File: config.mk
export PLATFORM = asap7
export DESIGN_NAME = dmi_uart_dtm_flat
export DESIGN_NICKNAME = d
export VERILOG_FILES = /design/src/rtl/dmi_if.sv /design/src/rtl/dmi_uart_dtm.sv /design/src/flat_wrapper.sv
export SDC_FILE = /design/constraint.sdc
export NUM_CORES = 1
export LEC_CHECK = 0
export ABC_CLOCK_PERIOD_IN_PS = 480
export BUFFER_PORTS_ARGS = -buffer_cell BUFx3_ASAP7_75t_R
export CORE_MARGIN = 0.75
export CORE_UTILIZATION = 45
export CORNER = TC
export CTS_BUF_LIST = BUFx4_ASAP7_75t_R BUFx8_ASAP7_75t_R
export CTS_CLUSTER_SIZE = 24
export DETAILED_ROUTE_END_ITERATION = 12
export SYNTH_ARGS = -nofsm -noshare
export SYNTH_HDL_FRONTEND = slang
export SYNTH_SLANG_ARGS = --single-unit
File: constraint.sdc
# times in ps, capacitances in fF
create_clock -name clk -period 480 [get_ports clk]
set_clock_uncertainty 20 [all_clocks]
set_input_delay 0 -clock clk [delete_from_list [all_inputs] [get_ports clk]]
set_output_delay 0 -clock clk [all_outputs]
set_load 5 [all_outputs]
File: src/rtl/dmi_if.sv
// DMI request/response channel between the debug transport (initiator) and the debug module.
interface dmi_if #(
    parameter int unsigned AddressWidth = 7,
    parameter int unsigned DataWidth    = 32
) ();
    logic                    req_valid;
    logic                    req_ready;
    logic [AddressWidth-1:0] req_addr;
    logic [DataWidth-1:0]    req_data;
    logic [1:0]              req_op;
    logic                    rsp_valid;
    logic                    rsp_ready;
    logic [DataWidth-1:0]    rsp_data;
    logic [1:0]              rsp_op;

    modport master (
        output req_valid, req_addr, req_data, req_op, rsp_ready,
        input  req_ready, rsp_valid, rsp_data, rsp_op
    );

    modport slave (
        input  req_valid, req_addr, req_data, req_op, rsp_ready,
        output req_ready, rsp_valid, rsp_data, rsp_op
    );
endinterface

File: src/rtl/dmi_uart_dtm.sv
// UART debug transport: decodes binary request frames from the host, issues one DMI
// transaction per frame and returns the status/data as a UART response frame.
module dmi_uart_dtm #(
    parameter int unsigned ClockHz      = 50000000,
    parameter int unsigned BaudRate     = 115200,
    parameter int unsigned DataWidth    = 32,
    parameter int unsigned AddressWidth = 7,
    parameter int unsigned TimeoutBits  = 64
) (
    input  logic  clk,
    input  logic  rst_n,
    input  logic  uart_rx,
    output logic  uart_tx,
    dmi_if.master dmi
);
    localparam int unsigned Div           = (ClockHz + BaudRate / 2) / BaudRate;
    localparam int unsigned Half          = Div / 2;
    localparam int unsigned Nb            = DataWidth / 8;
    localparam int unsigned FrameBytes    = Nb + 2;
    localparam int unsigned TimeoutCycles = TimeoutBits * Div;
    localparam int unsigned DivW          = $clog2(Div);
    localparam int unsigned TmoW          = $clog2(TimeoutCycles + 1);
    localparam int unsigned CntW          = $clog2(FrameBytes + 1);

    localparam logic [DivW-1:0] DivMax  = DivW'(Div - 1);
    localparam logic [DivW-1:0] HalfMax = DivW'(Half - 1);
    localparam logic [TmoW-1:0] TmoMax  = TmoW'(TimeoutCycles);
    localparam logic [CntW-1:0] LastCnt = CntW'(FrameBytes - 1);
    localparam logic [CntW-1:0] TxLast  = CntW'(Nb);

    localparam logic [1:0] StRxFrame = 2'd0;
    localparam logic [1:0] StIssue   = 2'd1;
    localparam logic [1:0] StWaitRsp = 2'd2;
    localparam logic [1:0] StTxFrame = 2'd3;

    // ---------------- UART receiver ----------------
    logic [1:0]      rx_sync_q;
    logic            rx_prev_q;
    logic            rx_busy_q;
    logic [3:0]      rx_bit_q;
    logic [DivW-1:0] rx_div_q;
    logic [7:0]      rx_shift_q;
    logic            rx_s;
    logic            rx_done;
    logic            rx_ok;

    assign rx_s    = rx_sync_q[1];
    // Stop-bit sample strobe; rx_ok qualifies it with a valid (high) stop bit.
    assign rx_done = rx_busy_q && (rx_bit_q == 4'd9) && (rx_div_q == DivMax);
    assign rx_ok   = rx_done && rx_s;

    always_ff @(posedge clk or negedge rst_n) begin
        if (!rst_n) begin
            rx_sync_q  <= 2'b11;
            rx_prev_q  <= 1'b1;
            rx_busy_q  <= 1'b0;
            rx_bit_q   <= '0;
            rx_div_q   <= '0;
            rx_shift_q <= '0;
        end else begin
            rx_sync_q <= {rx_sync_q[0], uart_rx};
            rx_prev_q <= rx_s;
            if (!rx_busy_q) begin
                if (rx_prev_q && !rx_s) begin
                    rx_busy_q <= 1'b1;
                    rx_bit_q  <= '0;
                    rx_div_q  <= '0;
                end
            end else if (rx_bit_q == 4'd0) begin
                if (rx_div_q == HalfMax) begin
                    rx_div_q <= '0;
                    if (rx_s) begin
                        rx_busy_q <= 1'b0;
                    end else begin
                        rx_bit_q <= 4'd1;
                    end
                end else begin
                    rx_div_q <= rx_div_q + 1'b1;
                end
            end else if (rx_div_q == DivMax) begin
                rx_div_q <= '0;
                if (rx_bit_q == 4'd9) begin
                    rx_busy_q <= 1'b0;
                end else begin
                    rx_shift_q <= {rx_s, rx_shift_q[7:1]};
                    rx_bit_q   <= rx_bit_q + 1'b1;
                end
            end else begin
                rx_div_q <= rx_div_q + 1'b1;
            end
        end
    end

    // ---------------- Frame handling, DMI and UART transmitter ----------------
    logic [1:0]              state_q;
    logic [CntW-1:0]         byte_cnt_q;
    logic [TmoW-1:0]         tmo_q;
    logic [1:0]              op_q;
    logic [AddressWidth-1:0] addr_q;
    logic [DataWidth-1:0]    data_q;
    logic [DataWidth-1:0]    data_shifted;
    logic                    req_valid_q;
    logic                    rsp_ready_q;
    logic [AddressWidth-1:0] req_addr_q;
    logic [DataWidth-1:0]    req_data_q;
    logic [1:0]              req_op_q;
    logic [1:0]              status_q;
    logic [DataWidth-1:0]    tx_data_q;
    logic                    tx_q;
    logic                    tx_started_q;
    logic [8:0]              tx_sh_q;
    logic [3:0]              tx_bit_q;
    logic [DivW-1:0]         tx_div_q;
    logic [CntW-1:0]         tx_idx_q;

    // Data bytes arrive LSB first, so each new byte enters at the top of the shift register.
    assign data_shifted = (data_q >> 8) | (DataWidth'(rx_shift_q) << (DataWidth - 8));

    always_ff @(posedge clk or negedge rst_n) begin
        if (!rst_n) begin
            state_q      <= StRxFrame;
            byte_cnt_q   <= '0;
            tmo_q        <= '0;
            op_q         <= '0;
            addr_q       <= '0;
            data_q       <= '0;
            req_valid_q  <= 1'b0;
            rsp_ready_q  <= 1'b0;
            req_addr_q   <= '0;
            req_data_q   <= '0;
            req_op_q     <= '0;
            status_q     <= '0;
            tx_data_q    <= '0;
            tx_q         <= 1'b1;
            tx_started_q <= 1'b0;
            tx_sh_q      <= '1;
            tx_bit_q     <= '0;
            tx_div_q     <= '0;
            tx_idx_q     <= '0;
        end else begin
            unique case (state_q)
                StRxFrame: begin
                    if (rx_done && !rx_ok) begin
                        byte_cnt_q <= '0;
                        tmo_q      <= '0;
                    end else if (rx_ok) begin
                        tmo_q <= '0;
                        if (byte_cnt_q == '0) begin
                            op_q <= rx_shift_q[1:0];
                        end else if (byte_cnt_q == CntW'(1)) begin
                            addr_q <= rx_shift_q[AddressWidth-1:0];
                        end else begin
                            data_q <= data_shifted;
                        end
                        if (byte_cnt_q == LastCnt) begin
                            byte_cnt_q <= '0;
                            if (op_q == 2'b11) begin
                                status_q     <= 2'b10;
                                tx_data_q    <= '0;
                                tx_started_q <= 1'b0;
                                state_q      <= StTxFrame;
                            end else begin
                                req_op_q    <= op_q;
                                req_addr_q  <= addr_q;
                                req_data_q  <= data_shifted;
                                req_valid_q <= 1'b1;
                                state_q     <= StIssue;
                            end
                        end else begin
                            byte_cnt_q <= byte_cnt_q + 1'b1;
                        end
                    end else if (byte_cnt_q == '0) begin
                        tmo_q <= '0;
                    end else if (!rx_busy_q) begin
                        // Only line-idle time between bytes counts toward the timeout.
                        if (tmo_q == TmoMax) begin
                            byte_cnt_q <= '0;
                            tmo_q      <= '0;
                        end else begin
                            tmo_q <= tmo_q + 1'b1;
                        end
                    end
                end
                StIssue: begin
                    if (dmi.req_ready) begin
                        req_valid_q <= 1'b0;
                        rsp_ready_q <= 1'b1;
                        state_q     <= StWaitRsp;
                    end
                end
                StWaitRsp: begin
                    if (dmi.rsp_valid) begin
                        rsp_ready_q  <= 1'b0;
                        status_q     <= dmi.rsp_op;
                        tx_data_q    <= dmi.rsp_data;
                        tx_started_q <= 1'b0;
                        state_q      <= StTxFrame;
                    end
                end
                StTxFrame: begin
                    if (!tx_started_q) begin
                        tx_started_q <= 1'b1;
                        tx_q         <= 1'b0;
                        tx_sh_q      <= {1'b1, 6'b0, status_q};
                        tx_bit_q     <= '0;
                        tx_div_q     <= '0;
                        tx_idx_q     <= '0;
                    end else if (tx_div_q != DivMax) begin
                        tx_div_q <= tx_div_q + 1'b1;
                    end else begin
                        tx_div_q <= '0;
                        if (tx_bit_q == 4'd9) begin
                            if (tx_idx_q == TxLast) begin
                                tx_started_q <= 1'b0;
                                state_q      <= StRxFrame;
                            end else begin
                                tx_idx_q  <= tx_idx_q + 1'b1;
                                tx_q      <= 1'b0;
                                tx_sh_q   <= {1'b1, tx_data_q[7:0]};
                                tx_data_q <= tx_data_q >> 8;
                                tx_bit_q  <= '0;
                            end
                        end else begin
                            tx_q     <= tx_sh_q[0];
                            tx_sh_q  <= {1'b1, tx_sh_q[8:1]};
                            tx_bit_q <= tx_bit_q + 1'b1;
                        end
                    end
                end
            endcase
        end
    end

    assign uart_tx       = tx_q;
    assign dmi.req_valid = req_valid_q;
    assign dmi.req_addr  = req_addr_q;
    assign dmi.req_data  = req_data_q;
    assign dmi.req_op    = req_op_q;
    assign dmi.rsp_ready = rsp_ready_q;
endmodule

File: src/flat_wrapper.sv
// flat-port wrapper written by rule: the top's interface ports become plain ports
module dmi_uart_dtm_flat 
#(
    parameter int unsigned ClockHz      = 50000000,
    parameter int unsigned BaudRate     = 115200,
    parameter int unsigned DataWidth    = 32,
    parameter int unsigned AddressWidth = 7,
    parameter int unsigned TimeoutBits  = 64
)
  (clk, rst_n, uart_rx, uart_tx, dmi_req_valid, dmi_req_addr, dmi_req_data, dmi_req_op, dmi_rsp_ready, dmi_req_ready, dmi_rsp_valid, dmi_rsp_data, dmi_rsp_op);
  dmi_if #(.AddressWidth(AddressWidth), .DataWidth(DataWidth)) dmi_i ();
  input  logic clk;
  input  logic rst_n;
  input  logic uart_rx;
  output logic uart_tx;
  output wire logic [$bits(dmi_i.req_valid)-1:0] dmi_req_valid;
  output wire logic [$bits(dmi_i.req_addr)-1:0] dmi_req_addr;
  output wire logic [$bits(dmi_i.req_data)-1:0] dmi_req_data;
  output wire logic [$bits(dmi_i.req_op)-1:0] dmi_req_op;
  output wire logic [$bits(dmi_i.rsp_ready)-1:0] dmi_rsp_ready;
  input wire logic [$bits(dmi_i.req_ready)-1:0] dmi_req_ready;
  input wire logic [$bits(dmi_i.rsp_valid)-1:0] dmi_rsp_valid;
  input wire logic [$bits(dmi_i.rsp_data)-1:0] dmi_rsp_data;
  input wire logic [$bits(dmi_i.rsp_op)-1:0] dmi_rsp_op;
  assign dmi_req_valid = dmi_i.req_valid;
  assign dmi_req_addr = dmi_i.req_addr;
  assign dmi_req_data = dmi_i.req_data;
  assign dmi_req_op = dmi_i.req_op;
  assign dmi_rsp_ready = dmi_i.rsp_ready;
  assign dmi_i.req_ready = dmi_req_ready;
  assign dmi_i.rsp_valid = dmi_rsp_valid;
  assign dmi_i.rsp_data = dmi_rsp_data;
  assign dmi_i.rsp_op = dmi_rsp_op;
  dmi_uart_dtm #(.ClockHz(ClockHz), .BaudRate(BaudRate), .DataWidth(DataWidth), .AddressWidth(AddressWidth), .TimeoutBits(TimeoutBits)) u_core (.clk(clk), .rst_n(rst_n), .uart_rx(uart_rx), .uart_tx(uart_tx), .dmi(dmi_i));
endmodule
File: asap7_excerpts/config.mk
# Some lines of asap7/config.mk
# The design's config.mk overrides what is set with ?=.
export DONT_USE_CELLS          = *x1p*_ASAP7* *xp*_ASAP7*
export DONT_USE_CELLS          += SDF* ICG*
export IO_PLACER_H             ?= M4
export IO_PLACER_V             ?= M5
export MIN_ROUTING_LAYER       ?= M2
export MIN_CLK_ROUTING_LAYER   ?= M4
export MAX_ROUTING_LAYER       ?= M7
File: asap7_excerpts/tech.lef
# Some lines of asap7/lef/asap7_tech_1x_201209.lef
LAYER M2
  TYPE ROUTING ;
  DIRECTION HORIZONTAL ;
  WIDTH 0.018 ;
  PITCH 0.045 0.036 ;
END M2
LAYER M3
  TYPE ROUTING ;
  DIRECTION VERTICAL ;
  PITCH 0.036 ;
  WIDTH 0.018 ;
END M3
LAYER M4
  TYPE ROUTING ;
  DIRECTION HORIZONTAL ;
  PITCH 0.048 ;
  WIDTH 0.024 ;
END M4
LAYER M5
  TYPE ROUTING ;
  DIRECTION VERTICAL ;
  PITCH 0.048 ;
  WIDTH 0.024 ;
END M5
LAYER M6
  TYPE ROUTING ;
  DIRECTION HORIZONTAL ;
  PITCH 0.064 ;
  WIDTH 0.032 ;
END M6
LAYER M7
  TYPE ROUTING ;
  DIRECTION VERTICAL ;
  PITCH 0.064 ;
  WIDTH 0.032 ;
  TYPE ROUTING ;
  DIRECTION VERTICAL ;
END M7
# Some lines of asap7/lef/asap7sc7p5t_28_R_1x_220121a.lef
SITE asap7sc7p5t
  CLASS CORE ;
  SIZE 0.054 BY 0.270 ;
END asap7sc7p5t
File: asap7_excerpts/setRC.tcl
# Some lines of asap7/setRC.tcl
# Resistance in kohm and capacitance in fF, per um of wire. Final timing uses extracted values instead.
set_layer_rc -layer M2 -resistance 4.62311E-02 -capacitance 1.84542E-01
set_layer_rc -layer M3 -resistance 3.63251E-02 -capacitance 1.53955E-01
set_layer_rc -layer M4 -resistance 2.03083E-02 -capacitance 1.89434E-01
set_layer_rc -layer M5 -resistance 1.93005E-02 -capacitance 1.71593E-01
set_layer_rc -layer M6 -resistance 1.18619E-02 -capacitance 1.76146E-01
set_layer_rc -layer M7 -resistance 1.25311E-02 -capacitance 1.47030E-01
set_wire_rc -signal -resistance 3.23151E-02 -capacitance 1.73323E-01
set_wire_rc -clock -resistance 5.13971E-02 -capacitance 1.44549E-01
File: asap7_excerpts/cells.lib
/* Excerpt of the cell library that the flow read, with its values unchanged. It holds, for a
   selection of cell families, the type with the most instances after synthesis of run 1. Some cells
   of the worst setup path after synthesis of run 1 are included. Some of that path's arcs have
   their delay table, with only the index points near the path's slews and loads. Where several
   tables fit an arc's edges, the slowest sets its delay; tables that set no delay on this path are
   left out. All files have the units and conditions of the first. Other cells, attributes and
   tables are omitted. */
/* asap7/lib/NLDM/asap7sc7p5t_AO_RVT_TT_nldm_211120.lib.gz */
library (asap7sc7p5t_AO_RVT_TT_nldm_211120) {
  delay_model : table_lookup;
  capacitive_load_unit (1,ff);
  leakage_power_unit : "1pW";
  time_unit : "1ps";
  voltage_unit : "1V";
  input_threshold_pct_fall : 50;
  input_threshold_pct_rise : 50;
  nom_temperature : 25;
  nom_voltage : 0.7;
  output_threshold_pct_fall : 50;
  output_threshold_pct_rise : 50;
  slew_lower_threshold_pct_fall : 10;
  slew_lower_threshold_pct_rise : 10;
  slew_upper_threshold_pct_fall : 90;
  slew_upper_threshold_pct_rise : 90;
  operating_conditions (PVT_0P7V_25C) {
    process : 1;
    temperature : 25;
    voltage : 0.7;
  }
  lu_table_template (delay_template_7x7_x1) {
    variable_1 : input_net_transition;
    variable_2 : total_output_net_capacitance;
  }
  cell (AOI21x1_ASAP7_75t_R) {
    area : 0.11664;
    pin (Y) {
      direction : output;
      function : "(!A1 * !B) + (!A2 * !B)";
      max_capacitance : 23.04;
      timing () {
        related_pin : "B";
        timing_sense : negative_unate;
        timing_type : combinational;
        when : "(A1 * !A2)";
        cell_rise (delay_template_7x7_x1) {
          index_1 ("5, 10");
          index_2 ("0.36, 0.72");
          values ( \
            "8.80199, 10.2761", \
            "10.3047, 11.7541" \
          );
        }
      }
    }
    pin (A1) {
      direction : input;
      capacitance : 1.11252;
      rise_capacitance : 1.09883;
      fall_capacitance : 1.11252;
    }
    pin (A2) {
      direction : input;
      capacitance : 0.963289;
      rise_capacitance : 0.963289;
      fall_capacitance : 0.962465;
    }
    pin (B) {
      direction : input;
      capacitance : 1.13437;
      rise_capacitance : 1.13437;
      fall_capacitance : 1.1324;
    }
  }
}
/* asap7/lib/NLDM/asap7sc7p5t_INVBUF_RVT_TT_nldm_220122.lib.gz */
library (asap7sc7p5t_INVBUF_RVT_TT_nldm_211120) {
  lu_table_template (delay_template_7x7_x1) {
    variable_1 : input_net_transition;
    variable_2 : total_output_net_capacitance;
  }
  cell (BUFx6f_ASAP7_75t_R) {
    area : 0.1458;
    pin (Y) {
      direction : output;
      function : "A";
      max_capacitance : 184.32;
      timing () {
        related_pin : "A";
        timing_sense : positive_unate;
        timing_type : combinational;
        cell_fall (delay_template_7x7_x1) {
          index_1 ("5, 10, 20, 40");
          index_2 ("2.88, 5.76, 11.52");
          values ( \
            "15.8558, 18.1043, 21.8641", \
            "17.6858, 19.9362, 23.7036", \
            "21.2604, 23.4789, 27.2467", \
            "27.2737, 29.6023, 33.501" \
          );
        }
      }
    }
    pin (A) {
      direction : input;
      capacitance : 1.20287;
      rise_capacitance : 1.20169;
      fall_capacitance : 1.20287;
    }
  }
  cell (INVx1_ASAP7_75t_R) {
    area : 0.04374;
    leakage_power () {
      value : 51.1588;
    }
    pin (Y) {
      direction : output;
      function : "!A";
      max_capacitance : 46.08;
    }
    pin (A) {
      direction : input;
      capacitance : 0.619928;
      rise_capacitance : 0.619928;
      fall_capacitance : 0.619647;
    }
  }
}
/* asap7/lib/NLDM/asap7sc7p5t_SEQ_RVT_TT_nldm_220123.lib */
library (asap7sc7p5t_SEQ_RVT_TT_nldm_220123) {
  lu_table_template (delay_template_7x7) {
    variable_1 : input_net_transition;
    variable_2 : total_output_net_capacitance;
  }
  cell (DFFASRHQNx1_ASAP7_75t_R) {
    area : 0.37908;
    leakage_power () {
      value : 288.555;
    }
    pin (QN) {
      direction : output;
      function : "IQN";
      max_capacitance : 46.08;
      timing () {
        related_pin : "CLK";
        timing_sense : non_unate;
        timing_type : rising_edge;
        cell_fall (delay_template_7x7) {
          index_1 ("5, 10, 20");
          index_2 ("2.88, 5.76, 11.52");
          values ( \
            "67.2161, 80.6453, 102.26", \
            "68.9454, 82.3745, 103.994", \
            "72.3062, 85.7377, 107.359" \
          );
        }
      }
    }
    pin (CLK) {
      direction : input;
      capacitance : 0.462899;
      rise_capacitance : 0.462899;
      fall_capacitance : 0.461096;
    }
    pin (D) {
      direction : input;
      capacitance : 0.561679;
      rise_capacitance : 0.561679;
      fall_capacitance : 0.558755;
    }
    pin (RESETN) {
      direction : input;
      capacitance : 0.73979;
      rise_capacitance : 0.73979;
      fall_capacitance : 0.737324;
    }
    pin (SETN) {
      direction : input;
      capacitance : 1.07945;
      rise_capacitance : 1.07724;
      fall_capacitance : 1.07945;
    }
    ff (IQN,IQNN) {
      clear : "!SETN";
      clocked_on : "CLK";
      next_state : "!D";
      preset : "!RESETN";
    }
  }
}
/* asap7/lib/NLDM/asap7sc7p5t_SIMPLE_RVT_TT_nldm_211120.lib.gz */
library (asap7sc7p5t_SIMPLE_RVT_TT_nldm_211120) {
  lu_table_template (delay_template_7x7_x1) {
    variable_1 : input_net_transition;
    variable_2 : total_output_net_capacitance;
  }
  cell (AND2x2_ASAP7_75t_R) {
    area : 0.08748;
    leakage_power () {
      value : 149.786;
    }
    pin (Y) {
      direction : output;
      function : "(A * B)";
      max_capacitance : 92.16;
    }
    pin (A) {
      direction : input;
      capacitance : 0.483326;
      rise_capacitance : 0.483326;
      fall_capacitance : 0.470103;
    }
    pin (B) {
      direction : input;
      capacitance : 0.526322;
      rise_capacitance : 0.526025;
      fall_capacitance : 0.526322;
    }
  }
  cell (AND2x4_ASAP7_75t_R) {
    area : 0.1458;
    pin (Y) {
      direction : output;
      function : "(A * B)";
      max_capacitance : 184.32;
      timing () {
        related_pin : "B";
        timing_sense : positive_unate;
        timing_type : combinational;
        cell_fall (delay_template_7x7_x1) {
          index_1 ("5, 10, 20");
          index_2 ("2.88, 5.76, 11.52");
          values ( \
            "18.3162, 21.3482, 26.6195", \
            "19.9531, 23.0185, 28.2811", \
            "23.5853, 26.6441, 31.7598" \
          );
        }
      }
    }
    pin (A) {
      direction : input;
      capacitance : 1.02282;
      rise_capacitance : 1.02282;
      fall_capacitance : 1.00014;
    }
    pin (B) {
      direction : input;
      capacitance : 0.986417;
      rise_capacitance : 0.98545;
      fall_capacitance : 0.986417;
    }
  }
  cell (OR5x1_ASAP7_75t_R) {
    area : 0.11664;
    pin (Y) {
      direction : output;
      function : "(A) + (B) + (C) + (D) + (E)";
      max_capacitance : 46.08;
      timing () {
        related_pin : "D";
        timing_sense : positive_unate;
        timing_type : combinational;
        cell_fall (delay_template_7x7_x1) {
          index_1 ("10, 20, 40");
          index_2 ("1.44, 2.88");
          values ( \
            "50.3696, 57.6235", \
            "52.3726, 59.6515", \
            "55.9351, 63.1926" \
          );
        }
      }
    }
    pin (A) {
      direction : input;
      capacitance : 0.516661;
      rise_capacitance : 0.516661;
      fall_capacitance : 0.515297;
    }
    pin (B) {
      direction : input;
      capacitance : 0.469667;
      rise_capacitance : 0.458156;
      fall_capacitance : 0.469667;
    }
    pin (C) {
      direction : input;
      capacitance : 0.468006;
      rise_capacitance : 0.456165;
      fall_capacitance : 0.468006;
    }
    pin (D) {
      direction : input;
      capacitance : 0.468636;
      rise_capacitance : 0.457041;
      fall_capacitance : 0.468636;
    }
    pin (E) {
      direction : input;
      capacitance : 0.505944;
      rise_capacitance : 0.493509;
      fall_capacitance : 0.505944;
    }
  }
}
; After elaboration in Yosys (flattened, before gate mapping)
; Cells that the tools add are included.
; W data, S select, Z words.
[word_totals]
register_bits = 190
latchBits = 0
ramBits = 0
romBits = 0
in_bits = 39
out_inout_bits = 44
word_cells = 200
mem_count = 0
[classes]
addsub = 7
n_mul = 0
n_div = 0
n_lt_le_gt_ge = 0
eq_ne = 36
shifts = 0
muxes = 93
bitwise_logic = 7
reduce_logical = 32
[op_table]
columns = op, count
row1 = $mux W32, 9
row2 = $mux W9, 11
row3 = $pmux W32 S3, 1
row4 = $mux W15, 5
row5 = $mux W4, 11
row6 = $or A24 B32 Y32, 1
row7 = $mux W2, 15
row8 = $mux W3, 10
row9 = $mux W1, 26
row10 = $reduce_and A5 Y1, 4
row11 = $add A9 B1 Y9 const B, 2
row12 = $ne A2 B2 Y1 const B, 9
row13 = $ne A3 B3 Y1 const B, 6
row14 = $reduce_and A6 Y1, 3
row15 = $reduce_and A4 Y1, 4
row16 = $add A15 B1 Y15 const B, 1
row17 = $eq A15 B15 Y1 const B, 1
row18 = $ne A2 B1 Y1 const B, 6
row19 = $reduce_and A10 Y1, 1
row20 = $eq A9 B8 Y1 const B, 1
row21 = $eq A9 B9 Y1 const B, 1
row22 = $ne A9 B9 Y1 const B, 1
row23 = $reduce_and A9 Y1, 1
row24 = $add A4 B1 Y4 const B, 2
row25 = 22 further kinds, 43

; Logic depth before layout (Yosys ltp)
; Gate-level depths: netlist of run 1.
[logic_depth]
ltp_word = 8
ltp_mapped = 8

; Least setup slack after synthesis of run 1
; Ideal clock, no wire load.
[synth_path]
kind = register -> register
startpoint = register u_core.rx_div_q[0]
endpoint = register u_core.req_addr_q[6], in the netlist u_core.dmi.req_addr[6]
t_arrival_ps = 360.8
slack_ps = 73.4
stages_incl_launch_ff = 9
n_path_buf = 2
path_cell_list = DFFASRHQNx1 -> OR2x2 -> OR5x1 -> BUFx6f -> OR5x1 -> OR5x2 -> BUFx6f -> AND2x4 -> AOI21x1
[synth_via]
elab_chain_cells = 7
[synth_lines]
columns = element, line
row1 = "start, declared", dmi_uart_dtm.sv:41  ; logic [DivW-1:0] rx_div_q;
row2 = "start signal, assigned", dmi_uart_dtm.sv:78  ; rx_div_q <= rx_div_q + 1'b1;
row3 = "start signal, assigned", dmi_uart_dtm.sv:89  ; rx_div_q <= rx_div_q + 1'b1;
row4 = $eq A9 B9 Y1 *, dmi_uart_dtm.sv:49  ; assign rx_done = rx_busy_q && (rx_bit_q == 4'd9) && (rx_div_q == DivMax);
row5 = $logic_and A1 B1 Y1 *, dmi_uart_dtm.sv:49
row6 = $logic_and A1 B1 Y1, dmi_uart_dtm.sv:50  ; assign rx_ok = rx_done && rx_s;
row7 = $logic_not A1 Y1, dmi_uart_dtm.sv:143  ; if (rx_done && !rx_ok) begin
row8 = $logic_and A1 B1 Y1, dmi_uart_dtm.sv:143
row9 = $not A1 Y1 (no line), --
row10 = $reduce_and A5 Y1 (no line) *, --
row11 = "end signal, assigned", dmi_uart_dtm.sv:164  ; req_addr_q <= addr_q;
row12 = "end, declared", dmi_uart_dtm.sv:104  ; logic [AddressWidth-1:0] req_addr_q;
; Mark *: on every way between the ends. The rest lies on a longest branch, timed or not.
; A chain may end at the register's enable or synchronous reset.

; Final worst setup path of run 1
[layout_path]
startpoint = register u_core.rx_bit_q[1]
endpoint = register u_core.tx_data_q[28]
[layout_via]
elab_chain_cells = 8
elab_cells_between_ends = 9
classes_between = eq/ne (3) / reduce/logical (6)
[layout_lines]
columns = element, line
row1 = "start, declared", dmi_uart_dtm.sv:40  ; logic [3:0] rx_bit_q;
row2 = "start signal, assigned", dmi_uart_dtm.sv:86  ; rx_bit_q <= rx_bit_q + 1'b1;
row3 = $eq A4 B4 Y1 *, dmi_uart_dtm.sv:49
row4 = $logic_and A1 B1 Y1 * (2 in series), dmi_uart_dtm.sv:49
row5 = $logic_and A1 B1 Y1, dmi_uart_dtm.sv:50
row6 = $logic_not A1 Y1, dmi_uart_dtm.sv:143
row7 = $logic_and A1 B1 Y1, dmi_uart_dtm.sv:143
row8 = $ne A2 B2 Y1 (no line), --
row9 = $reduce_and A10 Y1 (no line) *, --
row10 = "end signal, assigned", dmi_uart_dtm.sv:195  ; tx_data_q <= dmi.rsp_data;
row11 = "end signal, assigned", dmi_uart_dtm.sv:220  ; tx_data_q <= tx_data_q >> 8;
row12 = "end, declared", dmi_uart_dtm.sv:108  ; logic [DataWidth-1:0] tx_data_q;
; Marked as above.

; Cells and area after synthesis of run 1, for the excerpt's cell types
[synth_cells_by_type]
columns = cell_type, count, total_area_um2
row1 = DFFASRHQNx1, 181, 68.613
row2 = INVx1, 111, 4.855
row3 = AND2x2, 105, 9.185
row4 = AOI21x1, 91, 10.614
row5 = AND2x4, 13, 1.895
row6 = OR5x1, 13, 1.516
row7 = BUFx6f, 5, 0.729
row8 = types not in the excerpt (28), 361, 35.925
row9 = all cells, 880, 133.334

; Cell delays on the worst setup path before layout of run 1
; Ideal clock, no wire load.
[synth_path_start]
kind = register -> register
launch_clk_at_ps = 0.0
[synth_arcs]
columns = cell_type, pins, edges, input_transition_ps, fanout, load_cap_fF, cell_delay_ps
row1 = DFFASRHQNx1, CLK -> QN, rise -> fall, 0.0, 6, 3.81, 69.8
row2 = OR2x2, B -> Y, fall -> fall, 44.1, 1, 0.51, 31.9
row3 = OR5x1, E -> Y, fall -> fall, 9.2, 1, 1.20, 49.4
row4 = BUFx6f, A -> Y, fall -> fall, 20.0, 9, 6.50, 24.0
row5 = OR5x1, D -> Y, fall -> fall, 12.2, 2, 1.52, 51.2
row6 = OR5x2, E -> Y, fall -> fall, 22.5, 6, 5.78, 72.5
row7 = BUFx6f, A -> Y, fall -> fall, 36.2, 10, 9.86, 31.2
row8 = AND2x4, B -> Y, fall -> fall, 16.6, 1, 1.13, 20.5
row9 = AOI21x1, B -> Y, fall -> rise, 7.4, 1, 0.56, 10.3
[synth_capture]
t_arrival_ps = 360.8
t_required_ps = 434.2
slack_ps = 73.4

==> flow_metrics.tcl, run 1 <==
set metrics [dict create \
    grt_setup_unrepaired "false" \
    wl_per_cell_um 1.76 \
    cp-startpoint "u_core.rx_bit_q[1]" \
    diodes 0 \
    hold_class "in2async" \
    route.layer.m2.wl_mm 1.00 \
    tightest_slew_ps 217 \
    numCtsBuffers 17 \
    yosys.area.top_type "DFFASRHQNx1" \
    synth_cells 880 \
    io_buffers 82 \
    relSlewSlack 0.321 \
    tns_ps 0 \
    fp-row-count 63 \
    via_per_inst 6.49 \
    yosysWarnings 1 \
    vdd_drop_max_mv 4.34 \
    grt_pass1_vias 8760 \
    synth_top_area_frac 0.515 \
    grt_max_degree 93 \
    finalWeightedCongestion 0.545 \
    dp.cells 1233 \
    io_pins 83 \
    end_kind "register" \
    final_cell_count_no_fill 1445 \
    finalSetupViolCount 0 \
    cts_sinks 181 \
    cts.clk_slew.worst_paths_ps 20 \
    ys_seq_area_frac 0.515 \
    clock_path_buffers 2 \
    grt_util_all_layers 0.0927 \
    cts-root-buf "BUFx4" \
    max-cap-violations 0 \
    drt-total-wl_mm 2.55 \
    die_y_um 18.7 \
    synthTopCellsByArea "DFFASRHQNx1 (51%), AOI21x1 (8.0%), AND2x2 (6.9%)" \
    grt_pass1_wl_mm 4.20 \
    ys_types 35 \
    drt_iter0_markers 207 \
    first_pass_iters 6 \
    reg2reg_from "u_core.rx_bit_q[1]" \
    die_area_um2 350 \
    crit_path_start_kind "register" \
    dp.final_hpwl_mm 1.62 \
    syn-cell-area_um2 133 \
    insertion_delay_ps 82 \
    wl_m4_um 194 \
    cp.required_ps 523 \
    max_freq_mhz 2320 \
    wl_m3_mm 1.29 \
    status "finished clean" \
    core-area_um2 292 \
    fin_crit_sh 0.898 \
    area_growth_pct 25.8 \
    critPathMaxFanout 24 \
    min_period_ps 431 \
    syn_area_per_cell_um2 0.152 \
    drc 0 \
    powerDensity_nw_per_um2 7430 \
    htreeDepth 4 \
    hold_viol_final 0 \
    drv_slew 0 \
    ys_ff_latch 181 \
    die_w_um 18.7 \
    p_leak_nw 130 \
    crit_arrival_ps 474 \
    drive_gt1_frac 0.368 \
    fin_nets 1345 \
    ant_nets 0 \
    gr-total-overflow 0 \
    initial_core_util 0.456 \
    worstSetupPathType "reg2reg" \
    power_mw 1.25 \
    num_vias 9385 \
    cts_tree "built" \
]
[state kept, by name (all words and copies together), names as in the netlist, 4 cells and up]
| signal | cells |
|---|---|
| u_core.dmi.req_data | 32 |
| u_core.tx_data_q | 32 |
| u_core.data_q | 24 |
| u_core.addr_q | 7 |
| u_core.tmo_q | 15 |
| u_core.tx_sh_q | 8 |
| u_core.tx_div_q | 9 |
| u_core.rx_shift_q | 8 |
| u_core.tx_bit_q | 4 |
| u_core.rx_div_q | 9 |
| u_core.rx_bit_q | 4 |
| u_core.dmi.req_addr | 7 |
[logic make-up (layout without fill, tap and decap cells)]
kind of cell,after synthesis,after routing,synth area share
AND/OR/NAND/NOR,292,292,0.209
AO/OA/AOI/OAI,228,228,0.191
flip-flops,181,181,0.515
buffers and inverters,164,423,0.0681
XOR/XNOR,14,14,0.0168
other,1,181,0.000328
[metrics by stage]
stage / hold WS [ps] / setup slack (ps) / utilization / instance area [um^2]
floorplan: -46.7 / 73.4 / - / 141
global placement: -15.8 / 57.0 / 0.513 / 150
detailed placement: -15.8 / 53.2 / 0.513 / 150
CTS: 4.15 / 53.2 / 0.574 / 168
global route: 3.46 / 29.9 / 0.574 / 168
finish: 5.74 / 49.2 / 0.574 / 168
[area by class of cell]
class	count	area (um^2)
fillers	1518	124
flip-flops and latches	181	68.6
multi-input cells	534	55.6
repair buffers	280	22.3
tie cells	181	7.92
inverters	111	4.86
well taps	126	3.67
clock buffers	18	3.08
clock inverters	14	1.65
[final timing paths]
path	endpoint	slack, ps	depth (start not counted)
max	u_core.tx_data_q[28]	49	7
min	u_core.rx_shift_q[6]	6	7
max reg2reg	u_core.tx_data_q[28]	49	7
min reg2reg	u_core.rx_sync_q[1]	26	1
max in group asynchronous	u_core.tx_sh_q[3]	297	7
min in group clk	u_core.dmi.req_valid	8	8
[worst max-delay path, cell delays in order, from the launching register on]
cell         delay [ps]
DFFASRHQNx1          81
NAND2x1              33
OR4x1                45
NOR3x1               43
OA221x2              49
INVx1                77
AO21x1               39
BUFx2                19
[layout by cell type (no fill, tap or decap), drive strengths merged, types with 17 or more instances in the layout]
master	Yosys	layout
OR3	31	31
INV	111	123
AO21	60	60
AND2	118	118
TIEHI	1	181
DFFASRHQN	181	181
OR4	17	17
NOR2	27	27
NAND2	24	24
BUF	53	298
OAI21	19	19
AOI21	91	91
AO22	26	26
AND3	28	28
[routing by layer]
| metal | part of all wire | GRT usage |
|---|---|---|
| M2 | 0.39 | 0.220 |
| M4 | 0.076 | 0.0274 |
| M6 | 0 | 0 |
| M3 | 0.51 | 0.187 |
| M7 | 0 | 0 |
| M5 | 0.026 | 0.0226 |
[cells in the mapped netlist]
master,n
AND2x2,105
AND2x4,13
AND3x1,28
AND4x1,8
AND5x1,4
AO21x1,60
AO222x2,1
AO22x1,26
AO32x1,3
AOI211x1,2
AOI21x1,91
AOI22x1,1
BUFx2,48
BUFx6f,5
DFFASRHQNx1,181
INVx1,111
NAND2x1,24
NAND3x1,1
NOR2x1,27
NOR3x1,6
OA211x2,12
OA21x2,10
OA221x2,1
OA31x2,1
OAI21x1,19
OAI22x1,1
OR2x2,12
OR3x1,31
OR4x1,16
OR4x2,1
OR5x1,13
OR5x2,3
TIEHIx1,1
XNOR2x2,10
XOR2x2,4
[where the power goes]
part,switching [mW],internal [mW]
clock,0.173,0.137
combinational,0.230,0.247
sequential,0.0529,0.405
total,0.456,0.790
[repair_timing]
action	4_1_cts	5_1_grt
hold buffers	180	0
hold endpoints to repair	132	0
setup buffers	0	0
Note: power is estimated with default switching activity, not from simulation.
==> run 2: changes to the inputs <==
Settings changed: ABC_CLOCK_PERIOD_IN_PS 480 to 460, CORE_MARGIN 0.75 to 0.5, CORE_UTILIZATION 45 to 59, PLACE_DENSITY set to 0.8.
Clock period 480 ps to 460 ps, I/O delays scaled along.
==> run 2 against run 1 <==
Effect of this change:
- utilization up 18 points
- count of clock-buffer cells in the layout fell by 1
- setup slack lost 40 ps
- maximum frequency shrank 4.3%
- worst hold slack worse by 1.1 ps
- largest cell class unchanged
- global-route usage grew 4.0 points
- non-clock buffer count decreased by 10
- first-iteration DRC count is 31% higher
- final cell count down 1.8%
==> flow_metrics.tcl, run 2 (synthesis gave the netlist of run 1 again) <==
set metrics [dict create \
    status "finished clean" \
    multi_input_area_um2 55.6 \
    numCtsBuffers 17 \
    tns_ps 0 \
    post-place-ws_ps 42.5 \
    core-area_um2 222 \
    max-cap-violations 0 \
    cts_sinks 181 \
    p_leak_nw 128 \
    grt_util_all_layers 0.132 \
    seqPwrFrac 0.362 \
    place_area_um2 149 \
    critPathMaxFanout 24 \
    htreeDepth 4 \
    first_pass_iters 4 \
    p_switching_uw 508 \
    cts-root-buf "BUFx4" \
    fin_nets 1335 \
    dp.final_hpwl_mm 1.59 \
    swShare 0.383 \
    insertion_delay_ps 81 \
    worstSetupPathType "reg2reg" \
    seq_area_um2 68.6 \
    fp-row-count 55 \
    die_w_um 16.0 \
    postCtsHoldBufs 172 \
    p_clk_frac 0.247 \
    crit_arrival_ps 494 \
    vdd_drop_max_mv 3.63 \
    stdcell_area_um2 167 \
    powerDensity_nw_per_um2 7970 \
    wl_m3_mm 1.45 \
    ant_nets 0 \
    drv_slew 0 \
    hold_viol_final 0 \
    cts_tree "built" \
    clock_path_buffers 2 \
    die_y_um 16.0 \
    max_freq_mhz 2220 \
    die_area_um2 257 \
    drt-total-wl_mm 2.72 \
    intPower_uw 820 \
    area_growth_pct 25.0 \
    drc 0 \
    p_comb_frac 0.391 \
    layout.cells.most_common_list "DFFASRHQNx1 (181), TIEHIx1 (181), BUFx2 (171)" \
    grt_pass1_wl_mm 4.50 \
    finalSetupViolCount 0 \
    power_mw 1.33 \
    fin_crit_sh 0.979 \
    wl_per_cell_um 1.92 \
    route.layer.m2.wl_um 886 \
    num_vias 9786 \
    via_per_inst 6.90 \
    gr-total-overflow 0 \
    relSlewSlack 0.222 \
    grt_max_degree 98 \
    io_pins 83 \
    crit_path_start_kind "register" \
    layout_setup_ws_ps 9.64 \
    wl_m4_um 278 \
    cp.required_ps 504 \
    diodes 0 \
    initial_core_util 0.600 \
    end_kind "register" \
    grt_pass1_vias 9405 \
    grt_setup_unrepaired "false" \
    cts_setup_buffers 0 \
    min_period_ps 450 \
    hold_class "in2reg" \
    finalWeightedCongestion 0.544 \
    n_fill_cell 1039 \
    drive_gt1_frac 0.363 \
    tightest_slew_ps 249 \
    io_buffers 82 \
    drt_iter0_markers 271 \
    cts.clk_slew.worst_paths_ps 21 \
]
run 2: cell types whose count changed in the layout (fill, tap and decap cells not counted), sizes merged:
cell	previous run	this run
BUF	298	287
CKINVDC	2	3
run 2: critical path, stage by stage (launching register included):
cell and delay, ps:
DFFASRHQNx1 80, NAND2x1 33, OR4x1 43, NOR3x1 42, OA221x2 60, INVx1 86
AO21x1 39, BUFx2 19
run 2: per-stage QoR:
stage          hold WS [ps]  instances   util
2_1_floorplan         -46.7       1060      -
3_3_place_gp          -15.0       1215  0.671
3_5_place_dp          -15.2       1215  0.671
4_1_cts               0.342       1419  0.750
5_1_grt                1.54       1419  0.750
6_report               4.67       1419  0.750
run 2: area by class of cell:
type                    instances  share of cell area
clock buffers                  17              0.0174
clock inverters                15              0.0124
inverters                     111              0.0291
multi-input cells             534               0.334
flip-flops and latches        181               0.412
well taps                     110              0.0192
tie cells                     181              0.0475
repair buffers                270               0.129
run 2: path summary, 6_finish.rpt:
path	slack, ps	cells past startpoint	start	end
worst max-delay path	10	7	u_core.rx_bit_q[1]	u_core.tx_data_q[27]
worst min-delay path	5	7	dmi_rsp_data[6]	u_core.tx_data_q[6]
worst max register to register	10	7	u_core.rx_bit_q[1]	u_core.tx_data_q[27]
worst min register to register	30	1	u_core.rx_sync_q[0]	u_core.rx_sync_q[1]
max in group asynchronous	260	7	rst_n	u_core.uart_tx
min in group asynchronous	6	7	rst_n	u_core.rx_div_q[7]
run 2: layer usage:
metal	part of all wire	global-route usage	up-vias
M1	-	-	3595
M2	0.33	0.303	5360
M3	0.53	0.281	714
M4	0.10	0.0263	117
M5	0.037	0.0403	0
M6	0	0	0
M7	0	0	-
run 2: power groups by stage:
stage	registers, mW	clock network, mW	logic (mW)
2_1_floorplan	0.475	0	0.358
3_3_place_gp	0.485	0	0.386
3_5_place_dp	0.486	0	0.393
4_1_cts	0.477	0.328	0.492
5_1_grt	0.485	0.344	0.536
6_report	0.481	0.328	0.518
==> run 3: changes to the inputs <==
Settings changed: ABC_CLOCK_PERIOD_IN_PS 460 to 550, TNS_END_PERCENT set to 5.
Clock period 460 ps to 550 ps, I/O delays scaled along.
==> run 3 against run 2 <==
Effect of this change:
- flip-flop and latch count did not move
- maximum frequency is 9.9% lower
- sequential power shrank 16%
- sequential share of layout area shrank 0.28 points
- routed wire length is 0.33% lower
- global-route usage is 0.097 points lower
- first-iteration DRC count down 6.3%
- design area increased by 0.69%
- non-clock buffer count unchanged
- register-to-register slack improved by 41 ps
- largest power group unchanged
- die area unchanged
- the flow now finishes with violations (hold timing)
==> flow_metrics.tcl, run 3 (synthesis gave the netlist of run 1 again) <==
set metrics [dict create \
    r2r-end "u_core.dmi.req_data[24]" \
    clock_path_buffers 2 \
    drive_gt1_frac 0.363 \
    relSlewSlack 0.411 \
    io_buffers 82 \
    cts-root-buf "BUFx4" \
    hold_viol_final 8 \
    max-cap-violations 0 \
    fin_crit_sh 0.908 \
    grt_setup_unrepaired "false" \
    path_buf_inv 0 \
    slowest_stage "OR5x2" \
    max_freq_mhz 2000 \
    tns_ps 0 \
    post-place-ws_ps 65.0 \
    wl_per_cell_um 1.91 \
    p_leak_nw 128 \
    grt_pass1_wl_mm 4.43 \
    dp.final_hpwl_mm 1.56 \
    htreeDepth 4 \
    die_w_um 16.0 \
    core-area_um2 222 \
    ant_nets 0 \
    cts_setup_buffers 0 \
    post-route-util 0.755 \
    critPathMaxFanout 42 \
    fin_nets 1335 \
    min_period_ps 500 \
    area_growth_pct 25.8 \
    drc 0 \
    r2r_setup_slack_ps 50 \
    finalWeightedCongestion 0.558 \
    drv_slew 0 \
    power_mw 1.12 \
    status "finished with violations" \
    hold_ws_ps -3.78 \
    n_fill_cell 960 \
    finalSetupViolCount 0 \
    grt_util_all_layers 0.131 \
    cp.required_ps 589 \
    die_area_um2 257 \
    end_kind "register" \
    tightest_slew_ps 188 \
    r2r_cells 6 \
    cts_tree "built" \
    io_pins 83 \
    crit_arrival_ps 538 \
    numCtsBuffers 17 \
    grt_max_degree 66 \
    crit_top_cell "OR5x1" \
    crit_path_start_kind "register" \
    critical_path.top_delay_family "simple AND/OR/NAND/NOR gates" \
    drt_iter0_markers 254 \
    cp-startpoint "u_core.rx_div_q[0]" \
    reg2reg_from "u_core.rx_div_q[0]" \
    grt_pass1_vias 9092 \
    path_cells "OR2x2, OR5x1, OR5x1, OR5x2, AND2x2, AOI21x1" \
    powerDensity_nw_per_um2 6700 \
    violations "hold timing" \
    num_vias 9760 \
    insertion_delay_ps 84 \
    initial_core_util 0.600 \
    via_per_inst 6.88 \
    layout_setup_ws_ps 50.4 \
    max_stage_delay_ps 124 \
    drt-total-wl_mm 2.71 \
    cts.clk_slew.worst_paths_ps 25 \
    die_y_um 16.0 \
    cts_sinks 181 \
    diodes 0 \
    gr-total-overflow 0 \
    fp-row-count 55 \
    vdd_drop_max_mv 2.86 \
    hold_class "in2async" \
    worstSetupPathType "reg2reg" \
    layout.cells.most_common_list "DFFASRHQNx1 (181), TIEHIx1 (181), BUFx2 (177)" \
    postCtsHoldBufs 177 \
    first_pass_iters 6 \
]
==> run 3: tightest hold or removal path, stage by stage <==
cell and delay, ps:
BUFx2 13, BUFx2 16, BUFx2 16, BUFx2 16
BUFx5 18, BUFx2 21, BUFx6f 36
==> run 3: worst max-delay path by stage <==
stage / endpoint / slack [ps] / cells past startpoint
CTS: u_core.dmi.req_data[24] / 61 / 6
detailed placement: u_core.dmi.req_data[14] / 65 / 6
floorplan: u_core.dmi.req_addr[6] / 143 / 8
finish: u_core.dmi.req_data[24] / 50 / 6
global placement: u_core.dmi.req_data[12] / 67 / 6
global route: u_core.dmi.req_data[24] / 47 / 6
==> run 3: layer usage <==
metal  global-route usage  up-vias  routed length, um  part of all wire
M3                  0.276      726               1440              0.53
M5                 0.0347        2                 89             0.033
M7                      0        -                  0                 0
M1                      -     3595                  -                 -
M6                      0        0                  0                 0
M2                  0.309     5333                910              0.34
M4                 0.0268      104                271              0.10
==> run 3: area by class of cell <==
cell class | instances | area (um^2) | share of cell area
sequential | 181 | 68.6 | 0.409
multi-input combinational | 534 | 55.6 | 0.331
timing repair buffer | 270 | 21.3 | 0.127
tie | 181 | 7.92 | 0.0472
inverter | 111 | 4.86 | 0.0289
clock inverter | 15 | 3.43 | 0.0204
tap | 110 | 3.21 | 0.0191
clock buffer | 17 | 2.90 | 0.0173
==> run 3: report_power, final <==
part           switching (mW)  internal (mW)  total [mW]  leakage, nW
Combinational           0.212          0.213       0.426         94.4
Clock                   0.172          0.123       0.295         6.38
Sequential             0.0503          0.353       0.404         27.2
==> run 3: through the flow <==
step	cells	instance area (um^2)
after floorplan	1060	141
after global placement	1209	148
after detailed placement	1209	148
after CTS	1418	168
after global routing	1419	168
final	1419	168
